--- src/rtl/branch_target_gen.sv ---
// branch_target_gen: phase-scheduled branch target generator with a one-entry valid/ready output register
module branch_target_gen #(
  parameter int XLEN       = 32,
  parameter int PHASES     = 10,
  parameter int CALC_PHASE = 4,
  parameter int IMM_SHIFT  = 1
) (
  input  logic                      clock,
  input  logic                      reset,
  input  logic                      stall,
  input  logic [XLEN-1:0]           pc_in,
  input  logic [XLEN-1:0]           imm_in,
  input  logic [XLEN-1:0]           rs1_in,
  input  logic [1:0]                mode,
  input  logic                      target_ready,
  output logic [XLEN-1:0]           target_out,
  output logic                      target_valid,
  output logic                      misaligned,
  output logic                      overrun,
  output logic [$clog2(PHASES)-1:0] phase_out
);
  localparam int CW = $clog2(PHASES);
  typedef enum logic {EMPTY, FULL} state_t;
  state_t state, state_next;
  logic [CW-1:0] cnt, cnt_next;
  logic [XLEN-1:0] simm, sum_pc, sum_rs1, result;
  logic calc, active, load, drop;
  assign simm    = imm_in << IMM_SHIFT;
  assign sum_pc  = pc_in + simm;
  assign sum_rs1 = rs1_in + simm;
  assign result  = mode == 2'b00 ? sum_pc : mode == 2'b01 ? {sum_rs1[XLEN-1:1], 1'b0} : pc_in + XLEN'(4);
  assign cnt_next = cnt == CW'(PHASES - 1) ? '0 : cnt + CW'(1);
  assign calc     = !stall && cnt_next == CW'(CALC_PHASE);
  assign active   = calc && mode != 2'b11;
  assign target_valid = state == FULL;
  assign phase_out    = cnt;
  // Control: a real compute event loads when the slot is free or being drained, else it is dropped;
  // an accepted result with no compute event on the same edge empties the slot
  always_comb begin
    load       = active && (state == EMPTY || target_ready);
    drop       = active && state == FULL && !target_ready;
    state_next = load ? FULL : (state == FULL && target_ready && !calc) ? EMPTY : state;
  end
  // State, phase counter, result register and sticky overrun flag
  always_ff @(posedge clock or posedge reset) begin
    if (reset) begin
      state      <= EMPTY;
      cnt        <= '0;
      target_out <= '0;
      misaligned <= 1'b0;
      overrun    <= 1'b0;
    end else begin
      state <= state_next;
      if (!stall) cnt <= cnt_next;
      if (load) begin
        target_out <= result;
        misaligned <= mode != 2'b10 && result[1:0] != 2'b00;
      end
      if (drop) overrun <= 1'b1;
    end
  end
endmodule

--- config.mk ---
export PLATFORM = ihp-sg13g2
export DESIGN_NAME = branch_target_gen
export DESIGN_NICKNAME = d
export VERILOG_FILES = /design/src/rtl/branch_target_gen.sv
export SDC_FILE = /design/constraint.sdc
export NUM_CORES = 1
export LEC_CHECK = 0
export ABC_AREA = 1
export BUFFER_PORTS_ARGS = -buffer_cell sg13g2_buf_2
export CAP_MARGIN = 20
export CORE_MARGIN = 20
export CORE_UTILIZATION = 61
export DETAILED_ROUTE_END_ITERATION = 7
export PLACE_DENSITY = 0.89
export SETUP_SLACK_MARGIN = 0.4
export SYNTH_ARGS = -nofsm -noshare
export SYNTH_HDL_FRONTEND = slang
export SYNTH_SLANG_ARGS = --single-unit
export TNS_END_PERCENT = 30
--- constraint.sdc ---
create_clock -name clock -period 7.2 [get_ports clock]
set_input_delay 0.36 -clock clock [delete_from_list [all_inputs] [get_ports clock]]
set_output_delay 0.36 -clock clock [all_outputs]
set_load 0.01 [all_outputs]
--- ihp-sg13g2_excerpts/config.mk ---
# Excerpt of ihp-sg13g2/config.mk
# A value set with ?= is a default, which the design's own settings replace.
export DONT_USE_CELLS += \
sg13g2_lgcp_1 \
sg13g2_sighold \
sg13g2_slgcp_1 \
sg13g2_dfrbp_2
export CORE_MARGIN ?= 17.5
export PLACE_DENSITY ?= 0.65
export MIN_ROUTING_LAYER    ?= Metal2
export MAX_ROUTING_LAYER    ?= Metal5
--- ihp-sg13g2_excerpts/tech.lef ---
# Excerpt of ihp-sg13g2/lef/sg13g2_tech.lef
LAYER Metal2
  TYPE ROUTING ;
  DIRECTION VERTICAL ;
  PITCH 0.48 ;
  WIDTH 0.20 ;
END Metal2
LAYER Metal3
  TYPE ROUTING ;
  DIRECTION HORIZONTAL ;
  PITCH 0.42 ;
  WIDTH 0.20 ;
END Metal3
LAYER Metal4
  TYPE ROUTING ;
  DIRECTION VERTICAL ;
  PITCH 0.48 ;
  WIDTH 0.20 ;
END Metal4
LAYER Metal5
  TYPE ROUTING ;
  DIRECTION HORIZONTAL ;
  PITCH 0.42 ;
  WIDTH 0.20 ;
END Metal5
# Excerpt of ihp-sg13g2/lef/sg13g2_stdcell.lef
SITE CoreSite
  CLASS CORE ;
  SIZE 0.48 BY 3.78 ;
END CoreSite
--- ihp-sg13g2_excerpts/setRC.tcl ---
# Excerpt of ihp-sg13g2/setRC.tcl
# Resistance in kohm and capacitance in pF, per um of wire. Final timing uses extracted values instead.
set_layer_rc -layer Metal2 -resistance 2.53519E-03 -capacitance 1.69121E-04
set_layer_rc -layer Metal3 -resistance 1.54329E-03 -capacitance 1.82832E-04
set_layer_rc -layer Metal4 -resistance 6.31424E-04 -capacitance 1.66454E-04
set_layer_rc -layer Metal5 -resistance 6.84051E-04 -capacitance 8.57431E-05
set_wire_rc -signal -resistance 2.07259E-03 -capacitance 1.73072E-04
set_wire_rc -clock -resistance 2.48603E-03 -capacitance 1.44812E-04
--- ihp-sg13g2_excerpts/cells.lib ---
/* An excerpt, not the whole library; the values are those that the flow read. It holds, for a
   selection of cell families, the type with the most instances after synthesis of run 1. Some cells
   of the worst setup path after layout of run 1 are included. Some of that path's arcs have their
   delay table, in full. The other tables are samples, cut to their first index points. Other cells,
   attributes and tables are omitted. */
/* ihp-sg13g2/lib/sg13g2_stdcell_typ_1p20V_25C.lib */
library (sg13g2_stdcell_typ_1p20V_25C) {
  delay_model : table_lookup;
  capacitive_load_unit (1,pf);
  leakage_power_unit : "1pW";
  time_unit : "1ns";
  voltage_unit : "1V";
  nom_temperature : 25;
  nom_voltage : 1.2;
  operating_conditions (sg13g2_stdcell_typ_1p20V_25C) {
    process : 1;
    temperature : 25;
    voltage : 1.2;
  }
  power_lut_template (POWER_7x7ds1) {
    variable_1 : input_transition_time;
    variable_2 : total_output_net_capacitance;
  }
  lu_table_template (TIMING_DELAY_7x7ds1) {
    variable_1 : input_net_transition;
    variable_2 : total_output_net_capacitance;
  }
  cell (sg13g2_a21oi_1) {
    area : 9.072;
    cell_leakage_power : 114.477;
    pin (Y) {
      direction : "output";
      function : "!((A1*A2)+B1)";
      max_capacitance : 0.3;
    }
    pin (A1) {
      direction : "input";
      capacitance : 0.00301392;
    }
    pin (A2) {
      direction : "input";
      capacitance : 0.00304949;
    }
    pin (B1) {
      direction : "input";
      capacitance : 0.00287829;
    }
  }
  cell (sg13g2_buf_2) {
    area : 9.072;
    pin (X) {
      direction : "output";
      function : "A";
      max_capacitance : 0.6;
      timing () {
        related_pin : "A";
        timing_sense : positive_unate;
        timing_type : combinational;
        cell_rise (TIMING_DELAY_7x7ds1) {
          index_1 ("0.0186, 0.0966, 0.174, 0.3294, 0.6408, 1.263, 2.5074");
          index_2 ("0.001, 0.0468, 0.078, 0.1296, 0.216, 0.36, 0.6");
          values ( \
            "0.0560683, 0.126202, 0.169967, 0.241918, 0.362315, 0.562233, 0.895548", \
            "0.0935084, 0.164723, 0.20844, 0.280341, 0.400506, 0.601202, 0.934418", \
            "0.117733, 0.190429, 0.234213, 0.306203, 0.42641, 0.626761, 0.960431", \
            "0.152792, 0.229717, 0.272788, 0.344359, 0.46425, 0.664215, 0.997503", \
            "0.200937, 0.287749, 0.330368, 0.401223, 0.520785, 0.719891, 1.05289", \
            "0.26609, 0.368462, 0.411913, 0.48229, 0.601108, 0.800279, 1.13212", \
            "0.354724, 0.48041, 0.528316, 0.600564, 0.719995, 0.917843, 1.24889" \
          );
        }
      }
    }
    pin (A) {
      direction : "input";
      capacitance : 0.00261926;
    }
  }
  cell (sg13g2_inv_1) {
    area : 5.4432;
    cell_leakage_power : 63.0032;
    pin (Y) {
      direction : "output";
      function : "!(A)";
      max_capacitance : 0.3;
      internal_power () {
        related_pin : "A";
        rise_power (POWER_7x7ds1) {
          index_1 ("0.0186, 0.0966");
          index_2 ("0.001, 0.0234");
          values ( \
            "0.00151837, 0.00195253", \
            "0.00151792, 0.00171085" \
          );
        }
      }
    }
    pin (A) {
      direction : "input";
      capacitance : 0.00286745;
    }
  }
  cell (sg13g2_nand2_1) {
    area : 7.2576;
    cell_leakage_power : 81.2456;
    pin (Y) {
      direction : "output";
      function : "!(A*B)";
      max_capacitance : 0.3;
      internal_power () {
        related_pin : "B";
        rise_power (POWER_7x7ds1) {
          index_1 ("0.0186, 0.0966");
          index_2 ("0.001, 0.0234, 0.039");
          values ( \
            "0.00191815, 0.00206323, 0.00203896", \
            "0.00176814, 0.00192937, 0.00193448" \
          );
        }
      }
    }
    pin (A) {
      direction : "input";
      capacitance : 0.00288593;
    }
    pin (B) {
      direction : "input";
      capacitance : 0.00297812;
    }
  }
  cell (sg13g2_nand2_2) {
    area : 10.8864;
    pin (Y) {
      direction : "output";
      function : "!(A*B)";
      max_capacitance : 0.6;
      timing () {
        related_pin : "B";
        timing_sense : negative_unate;
        timing_type : combinational;
        cell_fall (TIMING_DELAY_7x7ds1) {
          index_1 ("0.0186, 0.0966, 0.174, 0.3294, 0.6408, 1.263, 2.5074");
          index_2 ("0.001, 0.0468, 0.078, 0.1296, 0.216, 0.36, 0.6");
          values ( \
            "0.0335398, 0.133185, 0.199677, 0.309473, 0.493418, 0.799786, 1.31017", \
            "0.0573555, 0.170153, 0.237361, 0.347459, 0.53152, 0.838136, 1.34871", \
            "0.0707263, 0.201703, 0.271956, 0.383336, 0.567648, 0.874229, 1.38559", \
            "0.0874377, 0.253501, 0.332187, 0.450887, 0.638709, 0.946017, 1.45676", \
            "0.109149, 0.33448, 0.431088, 0.567201, 0.771483, 1.08904, 1.60204", \
            "0.141235, 0.454795, 0.580609, 0.752435, 0.993675, 1.34648, 1.8855", \
            "0.190172, 0.620193, 0.797667, 1.02807, 1.33693, 1.76615, 2.37824" \
          );
        }
      }
    }
    pin (A) {
      direction : "input";
      capacitance : 0.00559162;
    }
    pin (B) {
      direction : "input";
      capacitance : 0.00571313;
    }
  }
  cell (sg13g2_nor2_2) {
    area : 10.8864;
    pin (Y) {
      direction : "output";
      function : "!(A+B)";
      max_capacitance : 0.3;
      timing () {
        related_pin : "B";
        timing_sense : negative_unate;
        timing_type : combinational;
        cell_rise (TIMING_DELAY_7x7ds1) {
          index_1 ("0.0186, 0.0966, 0.174, 0.3294, 0.6408, 1.263, 2.5074");
          index_2 ("0.001, 0.0234, 0.039, 0.0648, 0.108, 0.18, 0.3");
          values ( \
            "0.0310609, 0.0993172, 0.144975, 0.219761, 0.344584, 0.552478, 0.899323", \
            "0.0515849, 0.133242, 0.179925, 0.255235, 0.380412, 0.588677, 0.935714", \
            "0.062146, 0.161613, 0.212425, 0.289809, 0.415365, 0.623506, 0.970105", \
            "0.0767924, 0.204997, 0.266687, 0.354271, 0.486423, 0.696637, 1.04305", \
            "0.0960221, 0.26652, 0.346924, 0.456857, 0.612191, 0.839146, 1.19266", \
            "0.121341, 0.34647, 0.454533, 0.599503, 0.797765, 1.07213, 1.46405", \
            "0.153764, 0.45101, 0.594452, 0.790402, 1.05603, 1.41106, 1.90204" \
          );
        }
      }
    }
    pin (A) {
      direction : "input";
      capacitance : 0.00580332;
    }
    pin (B) {
      direction : "input";
      capacitance : 0.00560432;
    }
  }
}
# [Yosys cells after proc, flatten, opt, wreduce, memory -nomap -nowiden]
# Cells that the tools add are included.
# Widths: inputs -> output; s select.
[classes] n_addsub=4 n_mul=0 div_mod_pow=0 n_lt_le_gt_ge=0 n_eq_ne=5 shift=0 mux=5 bitwise_logic=1 reduce_logical=15
[ops] cell="$add 32x32->32" n=2
[ops] cell="$mux 32" n=2
[ops] cell="$add 32x3->32 const B" n=1
[ops] cell="$logic_and 1x1->1" n=8
[ops] cell="$add 4x1->4 const B" n=1
[ops] cell="$eq 4x3->1 const B" n=1
[ops] cell="$eq 4x4->1 const B" n=1
[ops] cell="$mux 4" n=1
[ops] cell="$ne 2x2->1 const B" n=2
[ops] cell="$reduce_bool 2->1" n=2
[ops] cell="$logic_not 1->1" n=3
[ops] cell="$eq 2x1->1 const B" n=1
[ops] cell="$logic_not 2->1" n=1
[ops] cell="$mux 1" n=2
[ops] cell="$logic_or 1x1->1" n=1
[ops] cell="$not 1->1" n=1
[word_totals] ff_bits=39 latchBits=0 ramBits=0 romBits=0 mem_count=0

# [Depth between registers and ports, before layout]
# Gate-level depths: netlist of run 1.
[depth] ltp_word=8 mapped_depth=50 mapped_depth_nobuf=50

# [Worst setup path before layout of run 1]
# No wires, ideal clock.
[synth_path] path_type="input -> register" start="input port pc_in[2]" end="register target_out[31]" setup_time_ns=0.120 arrival_ns=2.899 path_slack_ns=4.181 cell_stages=50 path_buffers=0 cell_sequence="nand2_2 nor2_2 inv_2 nor2b_2 nand2_2 nor2_2 inv_2 nor2_2 nand2_2 nor2_2 inv_2 nor2_2 nand2_2 nor2_2 inv_2 nor3_2 inv_2 nor2_2 [... 14 more ...] inv_2 nor2_2 inv_2 nor2_2 inv_2 nor2_2 inv_2 nor2_2 inv_2 nor2_2 inv_2 nor2_2 o21ai_1 a21oi_1 nor2_1 o21ai_1 nor2_1 nor2_1"
[synth_via] elab_chain_len=3 elab_cells_between_ends=4 classes_between="add/sub (2); mux (2)"
[synth_lines] element="start, declared" line="11" text="input logic [XLEN-1:0] pc_in,"
[synth_lines] element="$add 32x3->32" line="31" text="assign result = mode == 2'b00 ? sum_pc : mode == 2'b01 ? {sum_rs1[XLEN-1:1], 1'b0} : pc_in + XLEN'(4);"
[synth_lines] element="$mux 32" line="31"
[synth_lines] element="$mux 32 *" line="31"
[synth_lines] element="end signal, assigned" line="56" text="target_out <= result;"
[synth_lines] element="end, declared" line="16" text="output logic [XLEN-1:0] target_out,"
# Mark *: on every way between the ends. The rest lies on a longest branch, timed or not.
# A chain may end at the register's enable or synchronous reset.

# [Worst setup path in the final report of run 1]
[layout_path] start="input port pc_in[2]" end="register target_out[30]"
# Same word-level chain as after synthesis.

# [Use of the excerpt's cells after synthesis of run 1]
[synth_cell_usage] lib_cell="nand2_1" n=258 area_um2=1872.5
[synth_cell_usage] lib_cell="inv_1" n=162 area_um2=881.8
[synth_cell_usage] lib_cell="a21oi_1" n=74 area_um2=671.3
[synth_cell_usage] lib_cell="nor2_2" n=20 area_um2=217.7
[synth_cell_usage] lib_cell="nand2_2" n=6 area_um2=65.3
[synth_cell_usage] lib_cell="buf_2" n=2 area_um2=18.1
[synth_cell_usage] lib_cell="types not in the excerpt (22)" n=403 area_um2=5279.6
[synth_cell_usage] lib_cell="all cells" n=925 area_um2=9006.3

# [Slew, load and delay along the final worst setup path of run 1]
# Loads are pin plus wire capacitance. Wire resistance can move a delay away from a plain table lookup.
[layout_path_start] path_type="input -> register" input_arrival_ns=0.3600
[layout_path_arcs] lib_cell="buf_2" pins="A -> X" edges="rise -> rise" wire_delay_in_ns=0.0000 input_slew_ns=0.0001 load_cap_pF=0.0182 arc_delay_ns=0.0734 t_out_ns=0.4334
[layout_path_arcs] lib_cell="nand2_2" pins="B -> Y" edges="rise -> fall" wire_delay_in_ns=0.0001 input_slew_ns=0.0464 load_cap_pF=0.0158 arc_delay_ns=0.0756 t_out_ns=0.5091
[layout_path_arcs] lib_cell="nor2_2" pins="B -> Y" edges="fall -> rise" wire_delay_in_ns=0.0002 input_slew_ns=0.0606 load_cap_pF=0.0108 arc_delay_ns=0.0752 t_out_ns=0.5844
[layout_path_arcs] lib_cell="inv_2" pins="A -> Y" edges="rise -> fall" wire_delay_in_ns=0.0001 input_slew_ns=0.0663 load_cap_pF=0.0105 arc_delay_ns=0.0425 t_out_ns=0.6270
[layout_path_arcs] lib_cell="nor2b_2" pins="A -> Y" edges="fall -> rise" wire_delay_in_ns=0.0001 input_slew_ns=0.0292 load_cap_pF=0.0162 arc_delay_ns=0.0793 t_out_ns=0.7064
[layout_path_arcs] lib_cell="nand2_2" pins="A -> Y" edges="rise -> fall" wire_delay_in_ns=0.0001 input_slew_ns=0.0825 load_cap_pF=0.0158 arc_delay_ns=0.0827 t_out_ns=0.7892
[layout_path_arcs] lib_cell="nor2_2" pins="B -> Y" edges="fall -> rise" wire_delay_in_ns=0.0002 input_slew_ns=0.0661 load_cap_pF=0.0126 arc_delay_ns=0.0830 t_out_ns=0.8723
[layout_path_arcs] lib_cell="inv_2" pins="A -> Y" edges="rise -> fall" wire_delay_in_ns=0.0001 input_slew_ns=0.0737 load_cap_pF=0.0065 arc_delay_ns=0.0381 t_out_ns=0.9106
[layout_path_arcs] lib_cell="nor2_2" pins="B -> Y" edges="fall -> rise" wire_delay_in_ns=0.0001 input_slew_ns=0.0249 load_cap_pF=0.0194 arc_delay_ns=0.0894 t_out_ns=1.0000
[layout_path_arcs] lib_cell="nand2_2" pins="A -> Y" edges="rise -> fall" wire_delay_in_ns=0.0002 input_slew_ns=0.0952 load_cap_pF=0.0104 arc_delay_ns=0.0732 t_out_ns=1.0734
[layout_path_arcs] lib_cell="nor2_2" pins="B -> Y" edges="fall -> rise" wire_delay_in_ns=0.0001 input_slew_ns=0.0540 load_cap_pF=0.0102 arc_delay_ns=0.0709 t_out_ns=1.1444
[layout_path_arcs] lib_cell="inv_2" pins="A -> Y" edges="rise -> fall" wire_delay_in_ns=0.0001 input_slew_ns=0.0629 load_cap_pF=0.0096 arc_delay_ns=0.0401 t_out_ns=1.1846
[layout_path_arcs] lib_cell="[... 27 more ...]"
[layout_path_arcs] lib_cell="inv_2" pins="A -> Y" edges="rise -> fall" wire_delay_in_ns=0.0000 input_slew_ns=0.0447 load_cap_pF=0.0136 arc_delay_ns=0.0405 t_out_ns=2.7940
[layout_path_arcs] lib_cell="nor2_2" pins="B -> Y" edges="fall -> rise" wire_delay_in_ns=0.0001 input_slew_ns=0.0303 load_cap_pF=0.0064 arc_delay_ns=0.0511 t_out_ns=2.8452
[layout_path_arcs] lib_cell="inv_2" pins="A -> Y" edges="rise -> fall" wire_delay_in_ns=0.0001 input_slew_ns=0.0456 load_cap_pF=0.0137 arc_delay_ns=0.0409 t_out_ns=2.8862
[layout_path_arcs] lib_cell="nor2_2" pins="B -> Y" edges="fall -> rise" wire_delay_in_ns=0.0002 input_slew_ns=0.0306 load_cap_pF=0.0061 arc_delay_ns=0.0502 t_out_ns=2.9366
[layout_path_arcs] lib_cell="inv_2" pins="A -> Y" edges="rise -> fall" wire_delay_in_ns=0.0000 input_slew_ns=0.0447 load_cap_pF=0.0144 arc_delay_ns=0.0416 t_out_ns=2.9783
[layout_path_arcs] lib_cell="nor2_2" pins="B -> Y" edges="fall -> rise" wire_delay_in_ns=0.0002 input_slew_ns=0.0316 load_cap_pF=0.0138 arc_delay_ns=0.0746 t_out_ns=3.0530
[layout_path_arcs] lib_cell="nand2b_1" pins="A_N -> Y" edges="rise -> rise" wire_delay_in_ns=0.0001 input_slew_ns=0.0735 load_cap_pF=0.0046 arc_delay_ns=0.0861 t_out_ns=3.1392
[layout_path_arcs] lib_cell="nand2_1" pins="B -> Y" edges="rise -> fall" wire_delay_in_ns=0.0000 input_slew_ns=0.0390 load_cap_pF=0.0053 arc_delay_ns=0.0599 t_out_ns=3.1992
[layout_path_arcs] lib_cell="nand2_1" pins="A -> Y" edges="fall -> rise" wire_delay_in_ns=0.0001 input_slew_ns=0.0468 load_cap_pF=0.0040 arc_delay_ns=0.0398 t_out_ns=3.2391
[layout_path_arcs] lib_cell="nand2_1" pins="A -> Y" edges="rise -> fall" wire_delay_in_ns=0.0000 input_slew_ns=0.0532 load_cap_pF=0.0044 arc_delay_ns=0.0559 t_out_ns=3.2950
[layout_path_arcs] lib_cell="nand2_1" pins="A -> Y" edges="fall -> rise" wire_delay_in_ns=0.0000 input_slew_ns=0.0422 load_cap_pF=0.0036 arc_delay_ns=0.0374 t_out_ns=3.3325
[layout_path_arcs] lib_cell="nand2_1" pins="A -> Y" edges="rise -> fall" wire_delay_in_ns=0.0000 input_slew_ns=0.0492 load_cap_pF=0.0055 arc_delay_ns=0.0593 t_out_ns=3.3918
[layout_path_end] arrival_ns=3.3919 required_ns=7.3033 path_slack_ns=3.9114

==> flow_summary.yaml, run 1 <==
setup_path:
  path_depth: 51
  r2r-start: "phase_out[0]$_DFFE_PP0N_"
  cp.arrival_ns: 3.39
  reg2reg_slack_ns: 5.54
  slowest_stage: "nor2_2"
  critPathCapture: "target_out[30]$_DFFE_PP0P_"
  rr_endpoint: "misaligned$_DFFE_PP0P_"
  crit_path_max_incr_delay_ns: 0.10
  cp.required_ns: 7.30
  rr_worst_depth: 10
  crit_start: "pc_in[2]"
  cp_max_fo: 4
  critPathTopFamily: "simple AND/OR/NAND/NOR gates"
  endpoint_kind: "flop"
  cp-start-kind: "input pin"
  crit_buf_inv: 18
  critPathKind: "in2reg"
  cpMostUsedCell: "nor2_2"
sta:
  rsz0062_at_grt: "false"
  hold_viol: 0
  setup_tns_ns: 0
  setup_viol: 0
  fin_skew_ns: 0.002895
  period_needed_ns: 3.289
  slew_viol_final: 0
  post-route-period-util: 0.4567
  slew_headroom: 0.8659
  drv_fanout: 0
  fmax_mhz: 304.1
  worst_slew_pin_slew_ns: 0.3364
floorplan:
  io_pins: 141
  fp.dieH_um: 161.5
  tapCellCount: 0
  dieArea_um2: 26090
  rows: 31
  die_w_um: 161.5
  core_region_area_um2: 14170
  start_util: 0.6354
finish:
  fin_nets: 1186
  layout-drive-gt1-share: 0.1773
  fin_area_um2: 10460
  layoutNonFillerInstCount: 1083
  diodes: 0
  areaGrowthSynthToFinish_pct: 16.18
  nFillCells: 775
min_path:
  hold_class: "reg2reg"
clocking:
  cts_setup_buffers: 0
  tritoncts: "done"
  cts_resized: 0
  cts_buffer_depth: 2
  cts_hold_repair.buffers: 0
  clock_latency_ns: 0.22
  clock-sinks: 39
  clockRootBuffer: "buf_4"
  cts_max_level: 3
  clkTransAtPathRegs_ns: 0.04
  cts_buffers: 9
grt:
  grt_usage: 0.1009
  grt.overflow.total: 0
  grt_max_degree: 9
  grt_antenna_before_repair: 0
  grt_pass1_wl_um: 31410
  grt_pass1_vias: 5514
yosys:
  synth_nets: 1027
  synth.most_common_cell: "nand2_1"
  synthTopCellsByArea: "dfrbpq_1 21%, nand2_1 21%, inv_1 9.8%, a21oi_1 7.5%, nand3_1 7.2%"
  syn_avg_cell_area_um2: 9.737
  ys_seq_area_frac: 0.2121
  syn_area_um2: 9007
  synth.distinct_cells: 28
  synthCells: 925
  yosysTopAreaCellShare: 0.2121
  synth_common_cells: "258 x nand2_1, 162 x inv_1, 74 x a21oi_1, 73 x nor2_1, 71 x nand3_1"
  ys_warn_count: 1
  ys_ff_latch: 39
  synth_area_leader_cell: "dfrbpq_1"
  ys.flop_type: "dfrbpq_1"
route:
  drc: 0
  avgRoutedWirePerCell_um: 18.18
  vias: 5784
  via_per_inst: 5.341
  drt-initial-drc-count: 195
  drtPass1Iterations: 4
  wirelength_um: 19690
  ant_nets: 0
power:
  power.density_nw_per_um2: 87.04
  p_total_w: 0.0009107
  ir_drop_v: 0.002208
  p_leak_nw: 276.4
placement:
  io_buffer_count: 138
  dpl.cell_count: 1073
  dpl_cell_area_um2: 10330
  gp_congestion: 0.5321
  place_hpwl_um: 17180
job:
  maxCapViolCount: 0
outcome:
  status: "complete, no violations"
where the power goes:
group          switching, W  internal [W]
combinational      0.000197      0.000154
sequential        0.0000362      0.000433
clock             0.0000444     0.0000461
metal layers:
layer	track usage	vias up	routed length, um
Metal4	0	0	809
Metal5	0	-	0
Metal3	0.1522	124	8223
Metal1	-	3231	-
Metal2	0.2648	2429	10650
kinds of logic (layout without fill, tap and decap cells):
kind of cell    count (synthesis)  after routing  synth area share
mux                             2              2          0.004029
flops                          39             39            0.2121
buf+inv                       196            354            0.1257
xor+xnor                       23             23           0.03707
compound gates                151            151            0.1581
simple gates                  514            514            0.4630
worst min-delay path by stage:
stage	endpoint	cells after the start	start	slack, ns
after floorplan	overrun$_DFFE_PP0P_	1	overrun$_DFFE_PP0P_	0.29
after global placement	overrun$_DFFE_PP0P_	1	overrun$_DFFE_PP0P_	0.28
after detailed placement	overrun$_DFFE_PP0P_	1	overrun$_DFFE_PP0P_	0.28
after CTS	overrun$_DFFE_PP0P_	1	overrun$_DFFE_PP0P_	0.29
after global routing	phase_out[0]$_DFFE_PP0N_	2	stall	0.29
final	overrun$_DFFE_PP0P_	1	overrun$_DFFE_PP0P_	0.29
sequential cells by signal, summed over array words and instances (netlist names):
name and count:
overrun 1, target_valid 1, misaligned 1, phase_out 4, target_out 32
cells in the final DEF, fill, tap and decap left out:
cell / count
buf_4: 9
xnor2_1: 19
a22oi_1: 9
nand3b_1: 12
nor3_1: 7
buf_1: 27
nand3_1: 71
a21o_1: 3
nand2_2: 6
nor2b_2: 1
inv_2: 17
nor2_2: 20
mux2_1: 2
inv_1: 163
nand2b_1: 41
xor2_1: 4
o21ai_1: 60
nand2_1: 258
nor4_1: 1
or2_1: 7
dfrbpq_1: 39
a221oi_1: 5
a21oi_1: 74
nor3_2: 1
nand4_1: 2
nor2b_1: 7
buf_2: 138
nor2_1: 73
and2_1: 7
final cells by class:
class / instances / area (um2) / area share
clock buffers: 9 / 130.6 / 0.01248
clock inverters: 1 / 5.443 / 0.0005202
inverters: 179 / 1005 / 0.09606
multi-input cells: 690 / 5964 / 0.5700
flip-flops and latches: 39 / 1911 / 0.1826
repair buffers: 165 / 1448 / 0.1384
through the flow:
step	util	setup slack, ns	hold WS, ns
CTS	0.7382	3.955	0.2935
detailed placement	0.7286	3.728	0.2825
global placement	0.7286	3.837	0.2769
floorplan	-	4.181	0.2889
finish	0.7382	3.911	0.2862
global route	0.7382	3.417	0.2939
worst reg2reg max path, stage delays in order, from the launching register on:
cell	delay, ns
dfrbpq_1	0.23
inv_1	0.06
nor3_1	0.19
nand3_1	0.14
nor2_1	0.11
nand2_1	0.08
inv_1	0.16
buf_1	0.24
nand3_1	0.14
a22oi_1	0.11
a21o_1	0.09
Note: power is estimated with default switching activity, not from simulation.
==> run 2: changes to the inputs <==
--- a/config.mk
+++ b/config.mk
@@ -9,9 +9,9 @@
 export BUFFER_PORTS_ARGS = -buffer_cell sg13g2_buf_2
 export CAP_MARGIN = 20
 export CORE_MARGIN = 20
-export CORE_UTILIZATION = 61
+export CORE_UTILIZATION = 57
 export DETAILED_ROUTE_END_ITERATION = 7
-export PLACE_DENSITY = 0.89
+export PLACE_DENSITY = 0.83
 export SETUP_SLACK_MARGIN = 0.4
 export SYNTH_ARGS = -nofsm -noshare
 export SYNTH_HDL_FRONTEND = slang
==> constraint.sdc (replaced) <==
create_clock -name clock -period 3.35 [get_ports clock]
set_input_delay 0.1675 -clock clock [delete_from_list [all_inputs] [get_ports clock]]
set_output_delay 0.1675 -clock clock [all_outputs]
set_load 0.01 [all_outputs]
==> run 2 against run 1 <==
Against the previous run: global-route usage decreased by 0.10 points; critical path depth down 10; sequential power rose by 120%; design area is 8.1% higher; clock-buffer cell count unchanged; critical endpoint is now target_out[18]$_DFFE_PP0P_; routed wire length is 19% higher; core utilization grew 0.82 points; power is 120% higher.
==> flow_summary.yaml, run 2 (synthesis results as in run 1) <==
outcome:
  status: "complete, no violations"
placement:
  place_hpwl_um: 17560
  io_buffer_count: 138
  gp_congestion: 0.5415
  dpl.cell_count: 1074
setup_path:
  cpMostUsedCell: "buf_1"
  cp.required_ns: 3.46
  crit_path_max_incr_delay_ns: 0.13
  endpoint_kind: "flop"
  cp-start-kind: "input pin"
  crit_buf_inv: 18
  critPathKind: "in2reg"
  critPathTopFamily: "simple AND/OR/NAND/NOR gates"
  cp.arrival_ns: 3.29
  cp_max_fo: 3
  slowest_stage: "o21ai_1"
power:
  p_int_w: 0.001394
  swShare: 0.3157
  p_leak_nw: 293.7
  ir_drop_v: 0.004906
  power_frac_seq: 0.498
  power.density_nw_per_um2: 180.2
  clkPwrFrac: 0.101
  comb_power_share: 0.401
  p_switching_w: 0.0006435
grt:
  grt_pass1_vias: 5698
  grt_pass1_wl_um: 33080
  grt_usage: 0.09986
  grt_antenna_before_repair: 0
  grt.overflow.total: 0
  grt_max_degree: 9
floorplan:
  die_w_um: 165.7
  io_pins: 141
  start_util: 0.5943
  core_region_area_um2: 15150
  fp.dieH_um: 165.7
  dieArea_um2: 27460
  rows: 32
  tapCellCount: 0
route:
  avgRoutedWirePerCell_um: 19.65
  routed-wl-metal4_um: 1740
  vias: 6547
  via_per_inst: 5.506
  ant_nets: 0
  drt-initial-drc-count: 533
  drc: 0
  drtPass1Iterations: 4
  wl_metal2_um: 12020
  wl_metal3_um: 9611
  wirelength_um: 23370
min_path:
  hold_class: "in2reg"
clocking:
  cts_max_level: 3
  clockRootBuffer: "buf_4"
  cts_buffer_depth: 2
  clock-sinks: 39
  cts_hold_repair.buffers: 0
  cts_buffers: 9
  tritoncts: "done"
  clock_latency_ns: 0.23
  clkTransAtPathRegs_ns: 0.04
finish:
  layoutNonFillerInstCount: 1189
  multi_input_area_um2: 5991
  seq_area_um2: 1911
  largest_reg_flops: 32
  mostFrequentLayoutCells: "253 x nand2_1, 163 x inv_1, 136 x buf_2"
  fin_nets: 1292
  final_common_cell: "nand2_1"
  top_register: "target_out"
  nFillCells: 801
  diodes: 0
  areaGrowthSynthToFinish_pct: 25.58
  layout-drive-gt1-share: 0.1674
sta:
  fmax_mhz: 314.8
  drv_fanout: 0
  post-route-period-util: 0.9482
  setup_viol: 0
  period_needed_ns: 3.176
  slew_headroom: 0.8894
  fin_skew_ns: 0.008389
  hold_viol: 0
  slew_viol_final: 0
  setup_tns_ns: 0
  rsz0062_at_grt: "true"
  worst_slew_pin_slew_ns: 0.2773
job:
  maxCapViolCount: 0
-- run 2: cell types whose count changed in the layout (fill, tap and decap cells not counted), sizes merged --
| cell | before | now |
|---|---|---|
| buf | 174 | 280 |
-- run 2: per-stage QoR --
step	total power [W]	hold slack, ns	cell area (um2)	util	worst slack, ns
CTS	0.001982	0.1136	10540	0.6958	0.3997
detailed placement	0.001774	0.2774	10330	0.6820	0.05628
finish	0.002038	0.1231	11310	0.7464	0.1736
global route	0.002166	0.1030	11310	0.7464	-0.1157
floorplan	0.001425	0.2440	9007	-	0.5239
global placement	0.001753	0.2756	10330	0.6820	0.1906
-- run 2: per-layer routing --
metal | global-route usage | share of wire | vias to the layer above
Metal2 | 0.2541 | 0.51 | 2831
Metal4 | 0.0008120 | 0.074 | 0
Metal5 | 0 | 0 | -
Metal3 | 0.1560 | 0.41 | 274
Metal1 | - | - | 3442
-- run 2: power groups by stage --
stage	Clock, W	Sequential, W	Combinational [W]
2_1_floorplan	0	0.00105	0.000379
3_3_place_gp	0	0.00102	0.000737
3_5_place_dp	0	0.00102	0.000751
4_1_cts	0.000209	0.00102	0.000757
5_1_grt	0.000230	0.00103	0.000907
6_report	0.000207	0.00101	0.000817
-- run 2: final timing paths --
path / start / to / slack (ns) / cells past startpoint
min reg2reg: overrun$_DFFE_PP0P_ / overrun$_DFFE_PP0P_ / 0.29 / 1
min in group asynchronous: reset / target_out[31]$_DFFE_PP0P_ / 0.26 / 2
max reg2reg: phase_out[0]$_DFFE_PP0N_ / target_out[16]$_DFFE_PP0P_ / 1.55 / 11
max in group asynchronous: reset / target_out[18]$_DFFE_PP0P_ / 2.45 / 5
max: imm_in[0] / target_out[18]$_DFFE_PP0P_ / 0.17 / 41
min: stall / phase_out[0]$_DFFE_PP0N_ / 0.12 / 2
-- run 2: cell type report --
class	count	share of cell area
Sequential cell	39	0.1689
Timing Repair Buffer	271	0.2005
Clock inverter	1	0.0004812
Clock buffer	9	0.01155
Multi-Input combinational cell	690	0.5297
Inverter	179	0.08887
-- run 2: repair_timing --
item,CTS,global route
gates resized for setup,0,10
setup endpoints to repair,3,6
hold endpoints to repair,0,0
pin swaps,7,21
setup buffers,10,95
-- run 2: worst reg2reg max path: stages (launching register included) --
cell	delay (ns)
dfrbpq_1	0.24
inv_1	0.07
nor3_1	0.22
nand3_1	0.14
nor2_1	0.11
nand2_1	0.08
inv_1	0.13
buf_1	0.17
buf_1	0.19
buf_1	0.19
nand3_1	0.11
o21ai_1	0.04
==> run 3: changes to the inputs <==
--- a/config.mk
+++ b/config.mk
@@ -8,10 +8,13 @@
 export ABC_AREA = 1
 export BUFFER_PORTS_ARGS = -buffer_cell sg13g2_buf_2
 export CAP_MARGIN = 20
+export CELL_PAD_IN_SITES_DETAIL_PLACEMENT = 1
+export CELL_PAD_IN_SITES_GLOBAL_PLACEMENT = 2
 export CORE_MARGIN = 20
-export CORE_UTILIZATION = 57
+export CORE_UTILIZATION = 28
+export CTS_BUF_LIST = sg13g2_buf_8
 export DETAILED_ROUTE_END_ITERATION = 7
-export PLACE_DENSITY = 0.83
+export PLACE_DENSITY_LB_ADDON = 0.1
 export SETUP_SLACK_MARGIN = 0.4
 export SYNTH_ARGS = -nofsm -noshare
 export SYNTH_HDL_FRONTEND = slang
==> constraint.sdc (replaced) <==
create_clock -name clock -period 2.6 [get_ports clock]
set_input_delay 0.13 -clock clock [delete_from_list [all_inputs] [get_ports clock]]
set_output_delay 0.13 -clock clock [all_outputs]
set_load 0.01 [all_outputs]
==> run 3 against run 2 <==
Against the previous run: the flow now finishes with violations (setup timing); largest cell class unchanged; clock skew is 0.0053 ns lower; flip-flop and latch count stayed put; power is 41% higher.
==> flow_summary.yaml, run 3 (synthesis results as in run 1) <==
sta:
  fin_skew_ns: 0.003130
  rsz0062_at_grt: "true"
  worst_slew_pin_slew_ns: 0.2883
  setup_tns_ns: -3.497
  setup_viol: 11
  hold_viol: 0
  post-route-period-util: 1.259
  setup_slack_ns: -0.6734
  slew_viol_final: 0
  fmax_mhz: 305.5
  slew_headroom: 0.8850
  drv_fanout: 0
  period_needed_ns: 3.273
finish:
  top_register: "target_out"
  final_common_cell: "buf_1"
  nFillCells: 2633
  mostFrequentLayoutCells: "244 x buf_1, 231 x nand2_1, 162 x inv_1"
  fin_area_um2: 12540
  layoutNonFillerInstCount: 1322
  areaGrowthSynthToFinish_pct: 39.22
  layout-drive-gt1-share: 0.1861
  diodes: 0
  fin_nets: 1425
  largest_reg_flops: 32
floorplan:
  fp.dieH_um: 219.4
  die_w_um: 219.4
  io_pins: 141
  rows: 46
  start_util: 0.2893
  core_region_area_um2: 31130
  dieArea_um2: 48110
  tapCellCount: 0
clocking:
  clockRootBuffer: "buf_8"
  clkTransAtPathRegs_ns: 0.03
  clock_latency_ns: 0.17
  cts_buffer_depth: 2
  tritoncts: "done"
  cts_max_level: 3
  cts_buffers: 9
  clock-sinks: 39
  cts_hold_repair.buffers: 0
setup_path:
  crit_path_max_incr_delay_ns: 0.13
  cp.required_ns: 2.66
  crit_start: "imm_in[0]"
  endpoint_kind: "flop"
  crit_buf_inv: 32
  cp.arrival_ns: 3.33
  cpMostUsedCell: "buf_1"
  slowest_stage: "mux2_1"
  critPathTopFamily: "buffers and inverters"
  critPathKind: "in2reg"
  cp-start-kind: "input pin"
  r2r-start: "phase_out[0]$_DFFE_PP0N_"
  cp_max_fo: 3
route:
  ant_nets: 0
  drtPass1Iterations: 4
  vias: 6664
  via_per_inst: 5.041
  drc: 0
  drt-initial-drc-count: 171
  wirelength_um: 28560
  avgRoutedWirePerCell_um: 21.61
grt:
  grt_antenna_before_repair: 0
  grt_usage: 0.07870
  grt_pass1_wl_um: 44660
  grt.overflow.total: 0
  grt_pass1_vias: 7325
  grt_max_degree: 9
placement:
  dpl_cell_area_um2: 11430
  gp_congestion: 0.5259
  io_buffer_count: 138
  dpl.cell_count: 1224
  place_hpwl_um: 23390
power:
  p_total_w: 0.002875
  p_leak_nw: 1066
  ir_drop_v: 0.005341
  power.density_nw_per_um2: 229.3
outcome:
  violations: "setup timing"
  status: "complete, but fails checks"
min_path:
  hold_class: "in2reg"
  hold_start: "stall"
job:
  maxCapViolCount: 0
-- run 3: cell count changes in the layout (fill, tap and decap cells not counted), moves of 9 or more --
| cell | change |
|---|---|
| buf_1 | +111 |
| nand2_1 | -22 |
| nand2_2 | +22 |
| buf_2 | +20 |
| buf_8 | +10 |
| buf_4 | -9 |
-- run 3: power breakdown --
group	switching [W]	internal, W
logic	0.000605	0.000528
registers	0.000118	0.00120
clock network	0.000167	0.000255
-- run 3: final cells by class --
class                           count  area [um2]  area share
Sequential cell                    39        1911      0.1524
Inverter                          179        1007     0.08031
Clock buffer                        9       212.3     0.01693
Timing Repair Buffer              404        3324      0.2651
Multi-Input combinational cell    690        6080      0.4849
Clock inverter                      1       5.443   0.0004341
-- run 3: worst reg2reg max path, stage delays in order (launching register included) --
cell and delay [ns]:
dfrbpq_1 0.24, inv_1 0.07, nor3_1 0.20, nand3_1 0.14, nor2_1 0.11, nand2_1 0.14, buf_1 0.20, buf_1 0.23
a221oi_1 0.19, a22oi_1 0.10
-- run 3: path summary, 6_finish.rpt --
path                       depth (start not counted)                         end  slack, ns
max                                               44   target_out[8]$_DFFE_PP0P_      -0.67
min                                                2    phase_out[0]$_DFFE_PP0N_       0.13
max reg2reg                                        9  target_out[21]$_DFFE_PP0P_       0.86
min reg2reg                                        1         overrun$_DFFE_PP0P_       0.28
max in group asynchronous                          4  target_out[23]$_DFFE_PP0P_       1.74
min in group asynchronous                          2         overrun$_DFFE_PP0P_       0.29
-- run 3: per-stage QoR --
stage	hold slack, ns	util	worst slack [ns]
floorplan	0.2065	-	-0.1886
global route	0.1107	0.4028	-0.8884
CTS	0.1128	0.3946	-0.2685
detailed placement	0.2772	0.3671	-0.5597
global placement	0.2733	0.3671	-0.5258
finish	0.1334	0.4028	-0.6734
-- run 3: what timing repair did --
item                       in CTS  in global routing
setup buffers                  74                 14
resized for setup              16                 42
pin swaps                      12                 20
setup endpoints to repair      13                 16
-- run 3: per-layer routing --
metal	track usage	vias up	routed length [um]
Metal5	0	-	0
Metal4	0.001010	0	461
Metal3	0.1283	37	12850
Metal2	0.1926	2910	15250
Metal1	-	3717	-
